## src/rtl/watch_pkg.sv

```systemverilog
// Shared definitions for the multiplexed seven-segment scanner: FSM states,
// segment bit positions inside a digit byte, and a width helper.
package watch_pkg;

  typedef enum logic [1:0] {
    ST_IDLE  = 2'd0,
    ST_BLANK = 2'd1,
    ST_SHOW  = 2'd2
  } scan_state_t;

  // Bit positions inside one digit byte {a,b,c,d,e,f,g,dp}
  localparam int SEG_A  = 7;
  localparam int SEG_B  = 6;
  localparam int SEG_C  = 5;
  localparam int SEG_D  = 4;
  localparam int SEG_E  = 3;
  localparam int SEG_F  = 2;
  localparam int SEG_G  = 1;
  localparam int SEG_DP = 0;

  function automatic int unsigned idx_width(input int unsigned n);
    return (n > 1) ? $clog2(n) : 1;
  endfunction

endpackage

```

## src/rtl/seg_scan.sv

```systemverilog
// Time-multiplexed seven-segment scanner: each digit slot starts with a short
// all-off gap, then lights one digit; new data is swapped in only at frame start.
module seg_scan
  import watch_pkg::*;
#(
  parameter int NUM_DIGITS   = 6,
  parameter int PRESCALE     = 1000,
  parameter int BLANK_CYCLES = 16
) (
  input  logic                    clk,
  input  logic                    rst,
  input  logic                    en,
  input  logic                    load,
  input  logic [8*NUM_DIGITS-1:0] seg_data,
  output logic [7:0]              seg_out,
  output logic [NUM_DIGITS-1:0]   digit_sel,
  output logic                    frame_done
);

  localparam int CNT_W = idx_width(PRESCALE);
  localparam int IDX_W = idx_width(NUM_DIGITS);

  localparam logic [CNT_W-1:0] CNT_BLANK_LAST = CNT_W'(BLANK_CYCLES - 1);
  localparam logic [CNT_W-1:0] CNT_SLOT_LAST  = CNT_W'(PRESCALE - 1);
  localparam logic [IDX_W-1:0] IDX_LAST       = IDX_W'(NUM_DIGITS - 1);

  scan_state_t             r_state;
  logic [IDX_W-1:0]        r_idx;
  logic [CNT_W-1:0]        r_cnt;
  logic [8*NUM_DIGITS-1:0] r_pending;
  logic [8*NUM_DIGITS-1:0] r_shadow;

  scan_state_t             w_state_next;
  logic [IDX_W-1:0]        w_idx_next;
  logic [CNT_W-1:0]        w_cnt_next;
  logic                    w_xfer;

  always_ff @(posedge clk) begin
    if (rst) begin
      r_state   <= ST_IDLE;
      r_idx     <= '0;
      r_cnt     <= '0;
      r_pending <= '0;
      r_shadow  <= '0;
    end else begin
      r_state <= w_state_next;
      r_idx   <= w_idx_next;
      r_cnt   <= w_cnt_next;
      // Shadow samples pending before this edge's load lands in pending
      if (w_xfer) r_shadow  <= r_pending;
      if (load)   r_pending <= seg_data;
    end
  end

  always_comb begin
    w_state_next = r_state;
    w_idx_next   = r_idx;
    w_cnt_next   = r_cnt;
    w_xfer       = 1'b0;
    case (r_state)
      ST_IDLE: begin
        if (en) begin
          w_state_next = ST_BLANK;
          w_idx_next   = '0;
          w_cnt_next   = '0;
          w_xfer       = 1'b1;
        end
      end
      ST_BLANK: begin
        if (!en) begin
          w_state_next = ST_IDLE;
          w_idx_next   = '0;
          w_cnt_next   = '0;
        end else begin
          w_cnt_next = r_cnt + 1'b1;
          if (r_cnt == CNT_BLANK_LAST) w_state_next = ST_SHOW;
        end
      end
      ST_SHOW: begin
        if (!en) begin
          w_state_next = ST_IDLE;
          w_idx_next   = '0;
          w_cnt_next   = '0;
        end else if (r_cnt == CNT_SLOT_LAST) begin
          w_state_next = ST_BLANK;
          w_cnt_next   = '0;
          if (r_idx == IDX_LAST) begin
            w_idx_next = '0;
            w_xfer     = 1'b1;
          end else begin
            w_idx_next = r_idx + 1'b1;
          end
        end else begin
          w_cnt_next = r_cnt + 1'b1;
        end
      end
      default: begin
        w_state_next = ST_IDLE;
        w_idx_next   = '0;
        w_cnt_next   = '0;
      end
    endcase
  end

  // Outputs decode registered state only, so select and data move together
  logic [NUM_DIGITS-1:0] w_lit;
  logic [7:0]            w_masked [NUM_DIGITS];
  logic [7:0]            w_seg;

  for (genvar gi = 0; gi < NUM_DIGITS; gi++) begin : g_digit
    assign w_lit[gi]    = (r_state == ST_SHOW) && (r_idx == IDX_W'(gi));
    assign w_masked[gi] = r_shadow[8*gi +: 8] & {8{w_lit[gi]}};
  end

  always_comb begin
    w_seg = '0;
    for (int k = 0; k < NUM_DIGITS; k++) w_seg = w_seg | w_masked[k];
  end

  assign seg_out    = w_seg;
  assign digit_sel  = w_lit;
  assign frame_done = (r_state == ST_SHOW) && (r_idx == IDX_LAST) &&
                      (r_cnt == CNT_SLOT_LAST);

endmodule

```

## config.mk

```make
export PLATFORM = asap7
export DESIGN_NAME = seg_scan
export DESIGN_NICKNAME = d
export VERILOG_FILES = /design/src/rtl/watch_pkg.sv /design/src/rtl/seg_scan.sv
export SDC_FILE = /design/constraint.sdc
export NUM_CORES = 1
export LEC_CHECK = 0
export BUFFER_PORTS_ARGS = -buffer_cell BUFx2_ASAP7_75t_R
export CAP_MARGIN = 20
export CORE_MARGIN = 1
export CORE_UTILIZATION = 55
export CORNER = BC
export CTS_CLUSTER_DIAMETER = 10
export DETAILED_ROUTE_END_ITERATION = 10
export HOLD_SLACK_MARGIN = 15.0
export PLACE_DENSITY = 0.76
export SETUP_SLACK_MARGIN = 50.0
export SYNTH_ARGS = -nofsm -noshare
export SYNTH_HDL_FRONTEND = slang
export SYNTH_SLANG_ARGS = --single-unit
```

## constraint.sdc

```tcl
# times in ps, capacitances in fF
create_clock -name clk -period 230 [get_ports clk]
set_clock_uncertainty 10 [all_clocks]
set_input_delay 0 -clock clk [delete_from_list [all_inputs] [get_ports clk]]
set_output_delay 0 -clock clk [all_outputs]
set_load 3 [all_outputs]
```

==> results by group, run 1 <==
Min path
  • Worst hold path type: input pin to register
  • Hold depth: 7
  • Worst hold start: seg_data[11]
  • Hold endpoint: r_pending[11]

Finish
  • # nets final: 879
  • Seq. cell area: 32.4 µm²
  • Fillers: 508
  • ANT cells: 0
  • Footprint of the multi-input gates: 33.0 µm²
  • Area grow syn2layout: 45.9%
  • Layout cell share with drive strength beyond 1: 58.5%

STA
  • Final TNS setup: -6.90 ps
  • Worst slew pin tran: 124 ps
  • Period minus WS final: 232 ps
  • Fin. Hold Viols: 0
  • RSZ-0062 raised after global routing: true
  • Slew Viols, Final: 0
  • Crit share post-route: 101%
  • Slew headroom: 61.2%
  • Final WS setup: -1.52 ps
  • Final setup viols: 6
  • Fmax: 4.32 GHz

Route
  • DR vias: 6075
  • TritonRoute pass-1 iters: 3
  • WL M2: 601 µm
  • Routed vias/inst: 6.65
  • Wire length on M4: 137 µm
  • Drt total wl: 1740 µm
  • DR iter-0 viols: 111
  • Routed M3 length: 944 µm
  • DRC viols: 0
  • Final ANT Viol Nets: 0
  • DR WL/cell: 1.90 µm

Synthesis
  • Adder-cell share of the synthesized area: 0%
  • Avg Cell Area, Syn: 0.145 µm²
  • Largest family of logic cells by synthesized area: compound AO/OA/AOI/OAI gates
  • #FFs+latches synth: 111
  • Cells after Synth: 477
  • Syn Std Cell Area: 69.1 µm²
  • Sequential area share after synthesis: 46.9%
  • Yosys warns: 1
  • Post-synth cell types: 29
  • Simple-gate share of the synthesized area: 14.8%
  • Mapped Nets: 529
  • Compound-Gate Fraction of Synth Area: 30.5%
  • XOR/XNOR Fraction of Synth Area: 1.39%

Critical path
  • WP buf/inv: 5
  • WP data required: 262 ps
  • Crit path kind: register to register
  • Top cell by count, worst path: BUFx3
  • Max stage delay on crit path: 50 ps
  • Crit path capture type: register
  • Top Family by Delay on Critical Path: buffers and inverters
  • FF-to-FF path depth: 9
  • Startpoint types: register
  • RR Startpoint: r_state[1]
  • CP max FO: 6
  • Reg2Reg Capture Point: r_shadow[38]
  • Crit-path cells: BUFx4f -> OR4x1 -> BUFx3 -> INVx4 -> AND3x4 -> OAI21x1 -> BUFx3 -> BUFx3 -> AOI21x1
  • Worst Path Arrival: 264 ps
  • Critical-path cell with the highest stage delay: DFFHQNx2
  • Reg2Reg Setup Slack: -2 ps

Floorplanning
  • Top-Level Pins: 67
  • Die area: 174 µm²
  • FP Rows: 41
  • Die Ht: 13.2 µm
  • Initial Utilization: 55.8%
  • Chip Width: 13.2 µm
  • Core area: 124 µm²

Clocking
  • CTS H-tree lvls: 3
  • Clock buffer depth: 2
  • Worst skew pair latency: 51 ps
  • Clk slew on worst S/H paths: 23 ps
  • CTS sink cnt: 111
  • TritonCTS clock tree: built
  • Clk root buf: BUFx4
  • Num CTS Buffers: 9

Status
  • Outcome: finished with violations
  • Failing checks: negative setup slack

Placement
  • GPL Wtd Cong: 0.543
  • Buffers on Ports: 66
  • Post-DP HPWL: 890 µm

GRT
  • GRT Resource Usage Total: 10.4%
  • Global-route wire length before repair: 2390 µm
  • Vias in the first global route: 5133
  • Pin count of the biggest net entering global routing: 53
  • Gr ovfl total: 0

Pwr
  • VDD IR max: 9.47 mV
  • Power Dens Cells: 15900 nW/µm²
  • PnR Total Power: 1610 µW
  • P_leak: 0.0620 µW

Flow run
  • Total of max-cap violations: 0
-- state kept, by name (all words and copies together), names as in the netlist --
signal and count:
r_cnt 10, r_idx 3, r_pending 48, r_shadow 48, r_state 2
-- synthesized netlist by cell type --
cell | n | area [µm²]
AOI21x1 | 52 | 6.07
AOI211x1 | 1 | 0.175
AND5x1 | 2 | 0.233
DFFHQNx1 | 111 | 32.4
AO221x1 | 1 | 0.146
OA21x2 | 3 | 0.306
AND3x1 | 11 | 0.962
NAND2x1 | 54 | 4.72
NOR3x1 | 2 | 0.321
XOR2x2 | 2 | 0.321
AO21x1 | 54 | 4.72
OAI21x1 | 3 | 0.350
BUFx2 | 39 | 2.84
OR4x1 | 5 | 0.510
OA211x2 | 49 | 5.72
INVx1 | 17 | 0.744
AND2x2 | 8 | 0.700
AND3x4 | 1 | 0.204
BUFx6f | 5 | 0.729
AND4x1 | 4 | 0.408
OR2x2 | 1 | 0.0875
INVx4 | 1 | 0.0875
AO32x1 | 1 | 0.117
OR5x1 | 4 | 0.467
NOR2x1 | 3 | 0.262
NAND2x2 | 1 | 0.146
XNOR2x2 | 4 | 0.642
OR3x1 | 14 | 1.22
OAI22x1 | 24 | 3.50
-- worst max-delay path by stage --
stage	end	start	slack [ps]	cells past startpoint
after floorplan	r_shadow[26]	r_state[0]	10	10
after global placement	r_shadow[20]	r_state[0]	20	7
after detailed placement	r_shadow[27]	r_state[0]	18	7
after CTS	seg_out[1]	r_state[1]	2	6
after global routing	seg_out[0]	r_state[1]	-8	6
final	r_shadow[38]	r_state[1]	-2	9
-- kinds of logic (layout without fill, tap and decap cells) --
kind of cell              count (synthesis)  count (layout)
AOI/OAI and AO/OA                       188             188
DFF                                     111             111
and+or+nand+nor                         110             114
xor gates and xnor gates                  6               6
buffers and inverters                    62             413
-- layout by cell type (no fill, tap or decap), drive strengths merged, types with 2 or more instances in the layout --
master	n
AND3	12
AOI21	52
AND5	2
BUF	395
XOR2	2
OAI22	24
DFFHQN	111
NOR3	2
OR3	14
OR4	7
XNOR2	4
AND4	4
NAND2	55
INV	18
OR5	5
AO21	54
AND2	8
OA211	49
OAI21	3
NOR2	4
OA21	3
-- stage by stage --
step                      worst slack (ps)  util [%]  instance area, µm²  std cells  hold WS, ps
after global placement                20.1      60.4                74.8        601         12.1
final                                -1.52      81.5                 101        914         17.9
after floorplan                       10.3         -                69.6        477        0.714
after CTS                             2.35      73.2                90.6        780        -42.8
after global routing                 -7.96      81.5                 101        914         14.8
after detailed placement              18.2      60.4                74.8        601         12.2
-- timing repair --
action / in CTS / in global routing
resized for setup: 48 / 11
setup buffers: 21 / 4
hold endpoints to repair: 111 / 96
cloned: 10 / 0
pin swaps: 26 / 10
hold buffers: 132 / 130
endpoints found under the setup margin: 75 / 77
-- worst reg2reg max path, stage by stage (launching register included) --
cell,delay [ps]
DFFHQNx2,50
BUFx4f,20
OR4x1,32
BUFx3,18
INVx4,5
AND3x4,18
OAI21x1,19
BUFx3,22
BUFx3,19
AOI21x1,10
-- routing by layer --
| layer | up-vias | track usage (%) | part of all wire, % |
|---|---|---|---|
| M5 | 0 | 3.61 | 3.3 |
| M6 | 0 | 0 | 0 |
| M2 | 3275 | 23.2 | 35 |
| M7 | - | 0 | 0 |
| M4 | 58 | 2.71 | 7.9 |
| M1 | 2413 | - | - |
| M3 | 329 | 21.5 | 54 |
-- layout make-up --
| cell class | count | area share [%] |
|---|---|---|
| repair buffers | 379 | 29.5 |
| clock buffers | 16 | 2.23 |
| well taps | 82 | 2.37 |
| flip-flops and latches | 111 | 32.2 |
| inverters | 18 | 0.969 |
| multi-input cells | 308 | 32.8 |
-- where the power goes --
group          switching (µW)  internal (µW)  total, µW  leakage, µW
Sequential               42.8            775        818       0.0181
Clock                     243            247        490      0.00190
Combinational             120            179        299       0.0420
No activity file was read; power rests on OpenSTA's default activity.
==> run 2: changes to the inputs <==
Settings changed: BUFFER_PORTS_ARGS -buffer_cell BUFx2_ASAP7_75t_R to unset, DONT_BUFFER_PORTS set to 1, PLACE_DENSITY 0.76 to 0.71.
==> results by group, run 2 (synthesis results as in run 1) <==
Route
  • TritonRoute pass-1 iters: 4
  • DR WL/cell: 2.09 µm
  • DR iter-0 viols: 125
  • DRC viols: 0
  • Drt total wl: 1790 µm
  • Routed vias/inst: 6.96
  • Final ANT Viol Nets: 0
  • DR vias: 5961

Finish
  • ANT cells: 0
  • Most frequent cells in the layout: BUFx2 (262), DFFHQNx1 (104), AO21x1 (53), NAND2x1 (53), AOI21x1 (52)
  • Fin area: 97.4 µm²
  • Core Util, Final: 78.7%
  • Layout cell share with drive strength beyond 1: 57.0%
  • Commonest non-fill, non-tap cell in the layout: BUFx2
  • # nets final: 821
  • Area grow syn2layout: 40.9%
  • Largest regs: r_pending (48), r_shadow (48), r_cnt (10)

Floorplanning
  • Top-Level Pins: 67
  • FP Rows: 41
  • Initial Utilization: 55.8%
  • Die Ht: 13.2 µm
  • Core area: 124 µm²
  • Die area: 174 µm²
  • Chip Width: 13.2 µm

STA
  • Slew Viols, Final: 0
  • Worst slew pin tran: 163 ps
  • Final WS setup: 0.587 ps
  • Final setup viols: 0
  • Fin. Hold Viols: 22
  • Min Hold Slack: -19.4 ps
  • Slew headroom: 49.0%
  • Period minus WS final: 229 ps
  • Fmax: 4.36 GHz
  • Final TNS setup: 0 ps
  • Crit share post-route: 99.7%
  • RSZ-0062 raised after global routing: true

Critical path
  • Crit path kind: register to register
  • Crit-path cells: BUFx6f -> BUFx6f -> BUFx6f -> NOR2x2 -> AND5x1 -> AO32x2 -> BUFx3 -> BUFx6f -> AO21x1 -> AOI21x1
  • Critical-path cell with the highest stage delay: DFFHQNx2
  • Top cell by count, worst path: BUFx6f
  • WP data required: 263 ps
  • CP max FO: 8
  • Max stage delay on crit path: 48 ps
  • Worst Path Arrival: 262 ps
  • Startpoint types: register
  • Crit path capture type: register

Placement
  • Post-DP HPWL: 874 µm
  • Buffers on Ports: 0
  • GPL Wtd Cong: 0.545
  • Worst slack, placed: 22.9 ps
  • Placed Area: 69.9 µm²

GRT
  • Pin count of the biggest net entering global routing: 53
  • GRT Resource Usage Total: 10.3%
  • Vias in the first global route: 4703
  • Gr ovfl total: 0
  • Global-route wire length before repair: 2310 µm

Pwr
  • Register share of total power: 54.6%
  • P_leak: 0.0605 µW
  • VDD IR max: 9.65 mV
  • Sw Ratio: 27.9%
  • Power Dens Cells: 15400 nW/µm²
  • Clk pwr share: 26.4%
  • Power Internal: 1080 µW
  • Power share of the combinational group: 19.0%
  • Switching pwr: 419 µW

Clocking
  • TritonCTS clock tree: built
  • CTS H-tree lvls: 3
  • Clk slew on worst S/H paths: 24 ps
  • Clk root buf: BUFx4
  • CTS sink cnt: 111
  • Worst skew pair latency: 51 ps
  • Clock buffer depth: 2
  • Num CTS Buffers: 9

Status
  • Outcome: finished with violations
  • Failing checks: negative hold slack

Min path
  • Worst hold path type: input pin to register

Flow run
  • Total of max-cap violations: 0
==> run 2: worst max-delay path: cells and delay by family (launching register included) <==
family                 cells  cell delay [ps]
buffers and inverters      5               73
AOI/OAI and AO/OA          3               65
DFF                        1               48
and+or+nand+nor            2               20
==> run 2: cell type report <==
| class | instances | area, µm² |
|---|---|---|
| repair buffers | 321 | 26.3 |
| well taps | 82 | 2.39 |
| multi-input cells | 308 | 33.3 |
| flip-flops and latches | 111 | 32.5 |
| clock inverters | 4 | 0.642 |
| clock buffers | 12 | 1.22 |
| inverters | 18 | 0.991 |
| fillers | 486 | 26.4 |
==> run 2: final timing paths <==
kind / startpoint / end / slack, ps / cells after the start
setup / recovery: r_idx[2] / r_shadow[5] / 0.6 / 10
hold / removal: seg_data[28] / r_pending[28] / -19 / 4
setup reg to reg: r_idx[2] / r_shadow[5] / 0.6 / 10
hold reg to reg: r_shadow[36] / r_shadow[36] / 29 / 1
==> run 2: through the flow <==
step	cells	total power [µW]
after global placement	534	982
after detailed placement	534	984
final	856	1500
after CTS	694	1420
after floorplan	477	984
after global routing	856	1530
==> run 2: repair_timing <==
action	4_1_cts	5_1_grt
gates cloned	6	4
setup endpoints to repair	75	78
pin swaps	13	23
setup buffers	22	12
hold endpoints to repair	111	48
resized for setup	51	40
hold buffers	116	146
==> run 2: per-layer routing <==
layer	up-vias	wire [µm]	global-route usage (%)
M1	2297	-	-
M2	3210	653	23.7
M3	394	899	20.3
M4	60	174	4.00
M5	0	59	2.55
M6	0	0	0
M7	-	0	0
==> run 2: power groups by stage <==
| stage | registers [µW] | clock network [µW] | logic, µW |
|---|---|---|---|
| 2_1_floorplan | 838 | 0 | 146 |
| 3_3_place_gp | 845 | 0 | 137 |
| 3_5_place_dp | 845 | 0 | 139 |
| 4_1_cts | 817 | 395 | 207 |
| 5_1_grt | 821 | 412 | 295 |
| 6_report | 818 | 396 | 285 |
==> run 3: changes to the inputs <==
Settings changed: PLACE_DENSITY 0.71 to 0.73.
==> results by group, run 3 (synthesis results as in run 1) <==
Finish
  • ANT cells: 0
  • Fillers: 523
  • Footprint of the multi-input gates: 33.1 µm²
  • Area grow syn2layout: 38.5%
  • # nets final: 806
  • Seq. cell area: 32.4 µm²
  • Largest regs: r_pending (48), r_shadow (48), r_cnt (10)
  • Layout cell share with drive strength beyond 1: 55.2%
  • Commonest non-fill, non-tap cell in the layout: BUFx2
  • Most frequent cells in the layout: BUFx2 (261), DFFHQNx1 (108), NAND2x1 (54)

Critical path
  • WP data required: 263 ps
  • Crit path kind: register to register
  • WP buf/inv: 2
  • Critical-path cell with the highest stage delay: DFFHQNx1
  • Worst Path Arrival: 264 ps
  • Crit-path cells: BUFx3 -> NOR2x1 -> AND5x1 -> AO32x1 -> BUFx6f -> AO21x1 -> AOI21x1
  • Crit path capture type: register
  • Top Family by Delay on Critical Path: compound AO/OA/AOI/OAI gates
  • Max stage delay on crit path: 50 ps
  • Startpoint types: register
  • CP max FO: 48

Route
  • Drt total wl: 1700 µm
  • DR vias: 5856
  • DR WL/cell: 2.02 µm
  • DRC viols: 0
  • TritonRoute pass-1 iters: 4
  • DR iter-0 viols: 114
  • Routed vias/inst: 6.96
  • Final ANT Viol Nets: 0

GRT
  • Gr ovfl total: 0
  • Global-route wire length before repair: 2300 µm
  • Vias in the first global route: 4725
  • Pin count of the biggest net entering global routing: 53
  • GRT Resource Usage Total: 10.2%

Floorplanning
  • Top-Level Pins: 67
  • Chip Width: 13.2 µm
  • FP Rows: 41
  • Die Ht: 13.2 µm
  • Die area: 174 µm²
  • Core area: 124 µm²
  • Initial Utilization: 55.8%

Clocking
  • Clk root buf: BUFx4
  • CTS H-tree lvls: 3
  • TritonCTS clock tree: built
  • Clock buffer depth: 2
  • Num CTS Buffers: 9
  • Worst skew pair latency: 53 ps
  • CTS sink cnt: 111
  • Clk slew on worst S/H paths: 25 ps

Placement
  • Post-DP HPWL: 864 µm
  • Buffers on Ports: 0
  • Worst slack, placed: 19.0 ps
  • GPL Wtd Cong: 0.534

STA
  • Worst slew pin tran: 160 ps
  • RSZ-0062 raised after global routing: true
  • Fmax: 4.33 GHz
  • Final WS setup: -0.816 ps
  • Fin. Hold Viols: 22
  • Period minus WS final: 231 ps
  • Final TNS setup: -1.86 ps
  • Slew Viols, Final: 0
  • Final setup viols: 3
  • Min Hold Slack: -8.20 ps
  • Crit share post-route: 100%
  • Slew headroom: 50.0%

Status
  • Failing checks: negative hold slack, negative setup slack
  • Outcome: finished with violations

Pwr
  • Register share of total power: 53.8%
  • Power share of the combinational group: 18.3%
  • Sw Ratio: 28.2%
  • VDD IR max: 11.9 mV
  • Clk pwr share: 27.8%
  • Power Dens Cells: 15900 nW/µm²
  • P_leak: 0.0588 µW
  • Switching pwr: 428 µW
  • Power Internal: 1090 µW

Flow run
  • Total of max-cap violations: 0

Min path
  • Worst hold path type: input pin to register
-- run 3: metal layers --
metal  vias up  GRT usage (%)  routed length [µm]
M7           -              0                   0
M2        3120           23.1                 588
M5           4           3.35                  55
M6           0              0                   2
M4          58           3.25                 162
M3         407           20.2                 894
M1        2267              -                   -
-- run 3: repair_timing --
| item | 4_1_cts | 5_1_grt |
|---|---|---|
| hold buffers | 118 | 141 |
| pin swaps | 30 | 26 |
| setup buffers | 18 | 6 |
| setup endpoints to repair | 76 | 77 |
| cloned | 6 | 2 |
| gates resized for setup | 55 | 11 |
| endpoints found under the hold margin | 111 | 48 |
-- run 3: worst min-delay path, stage by stage --
cell and delay [ps]:
BUFx2 10, BUFx2 12, BUFx2 12, OA211x2 20, BUFx2 13
-- run 3: path summary, 6_finish.rpt --
check	from	endpoint	slack, ps	cells after the start
max	r_state[1]	r_shadow[46]	-0.8	7
min reg2reg	r_shadow[32]	r_shadow[32]	28	1
min	seg_data[37]	r_pending[37]	-8	5
max reg2reg	r_state[1]	r_shadow[46]	-0.8	7
-- run 3: power groups by stage --
stage / Combinational [µW] / Clock (µW) / Sequential [µW]
finish: 278 / 422 / 817
global route: 289 / 442 / 820
CTS: 207 / 423 / 817
detailed placement: 140 / 0 / 844
global placement: 138 / 0 / 843
floorplan: 146 / 0 / 838
-- run 3: cell type report --
class	instances	share of cell area, %
inverters	18	1.16
flip-flops and latches	111	33.9
repair buffers	306	25.5
clock buffers	11	1.28
multi-input cells	308	34.6
clock inverters	5	1.07
well taps	82	2.50
-- run 3: metrics by stage --
| step | total power (µW) | utilization, % | instances | instance area [µm²] |
|---|---|---|---|---|
| finish | 1520 | 77.3 | 841 | 95.6 |
| global route | 1550 | 77.3 | 841 | 95.6 |
| CTS | 1450 | 68.2 | 692 | 84.3 |
| detailed placement | 984 | 56.5 | 534 | 69.9 |
| global placement | 981 | 56.5 | 534 | 69.9 |
| floorplan | 984 | - | 477 | 69.6 |
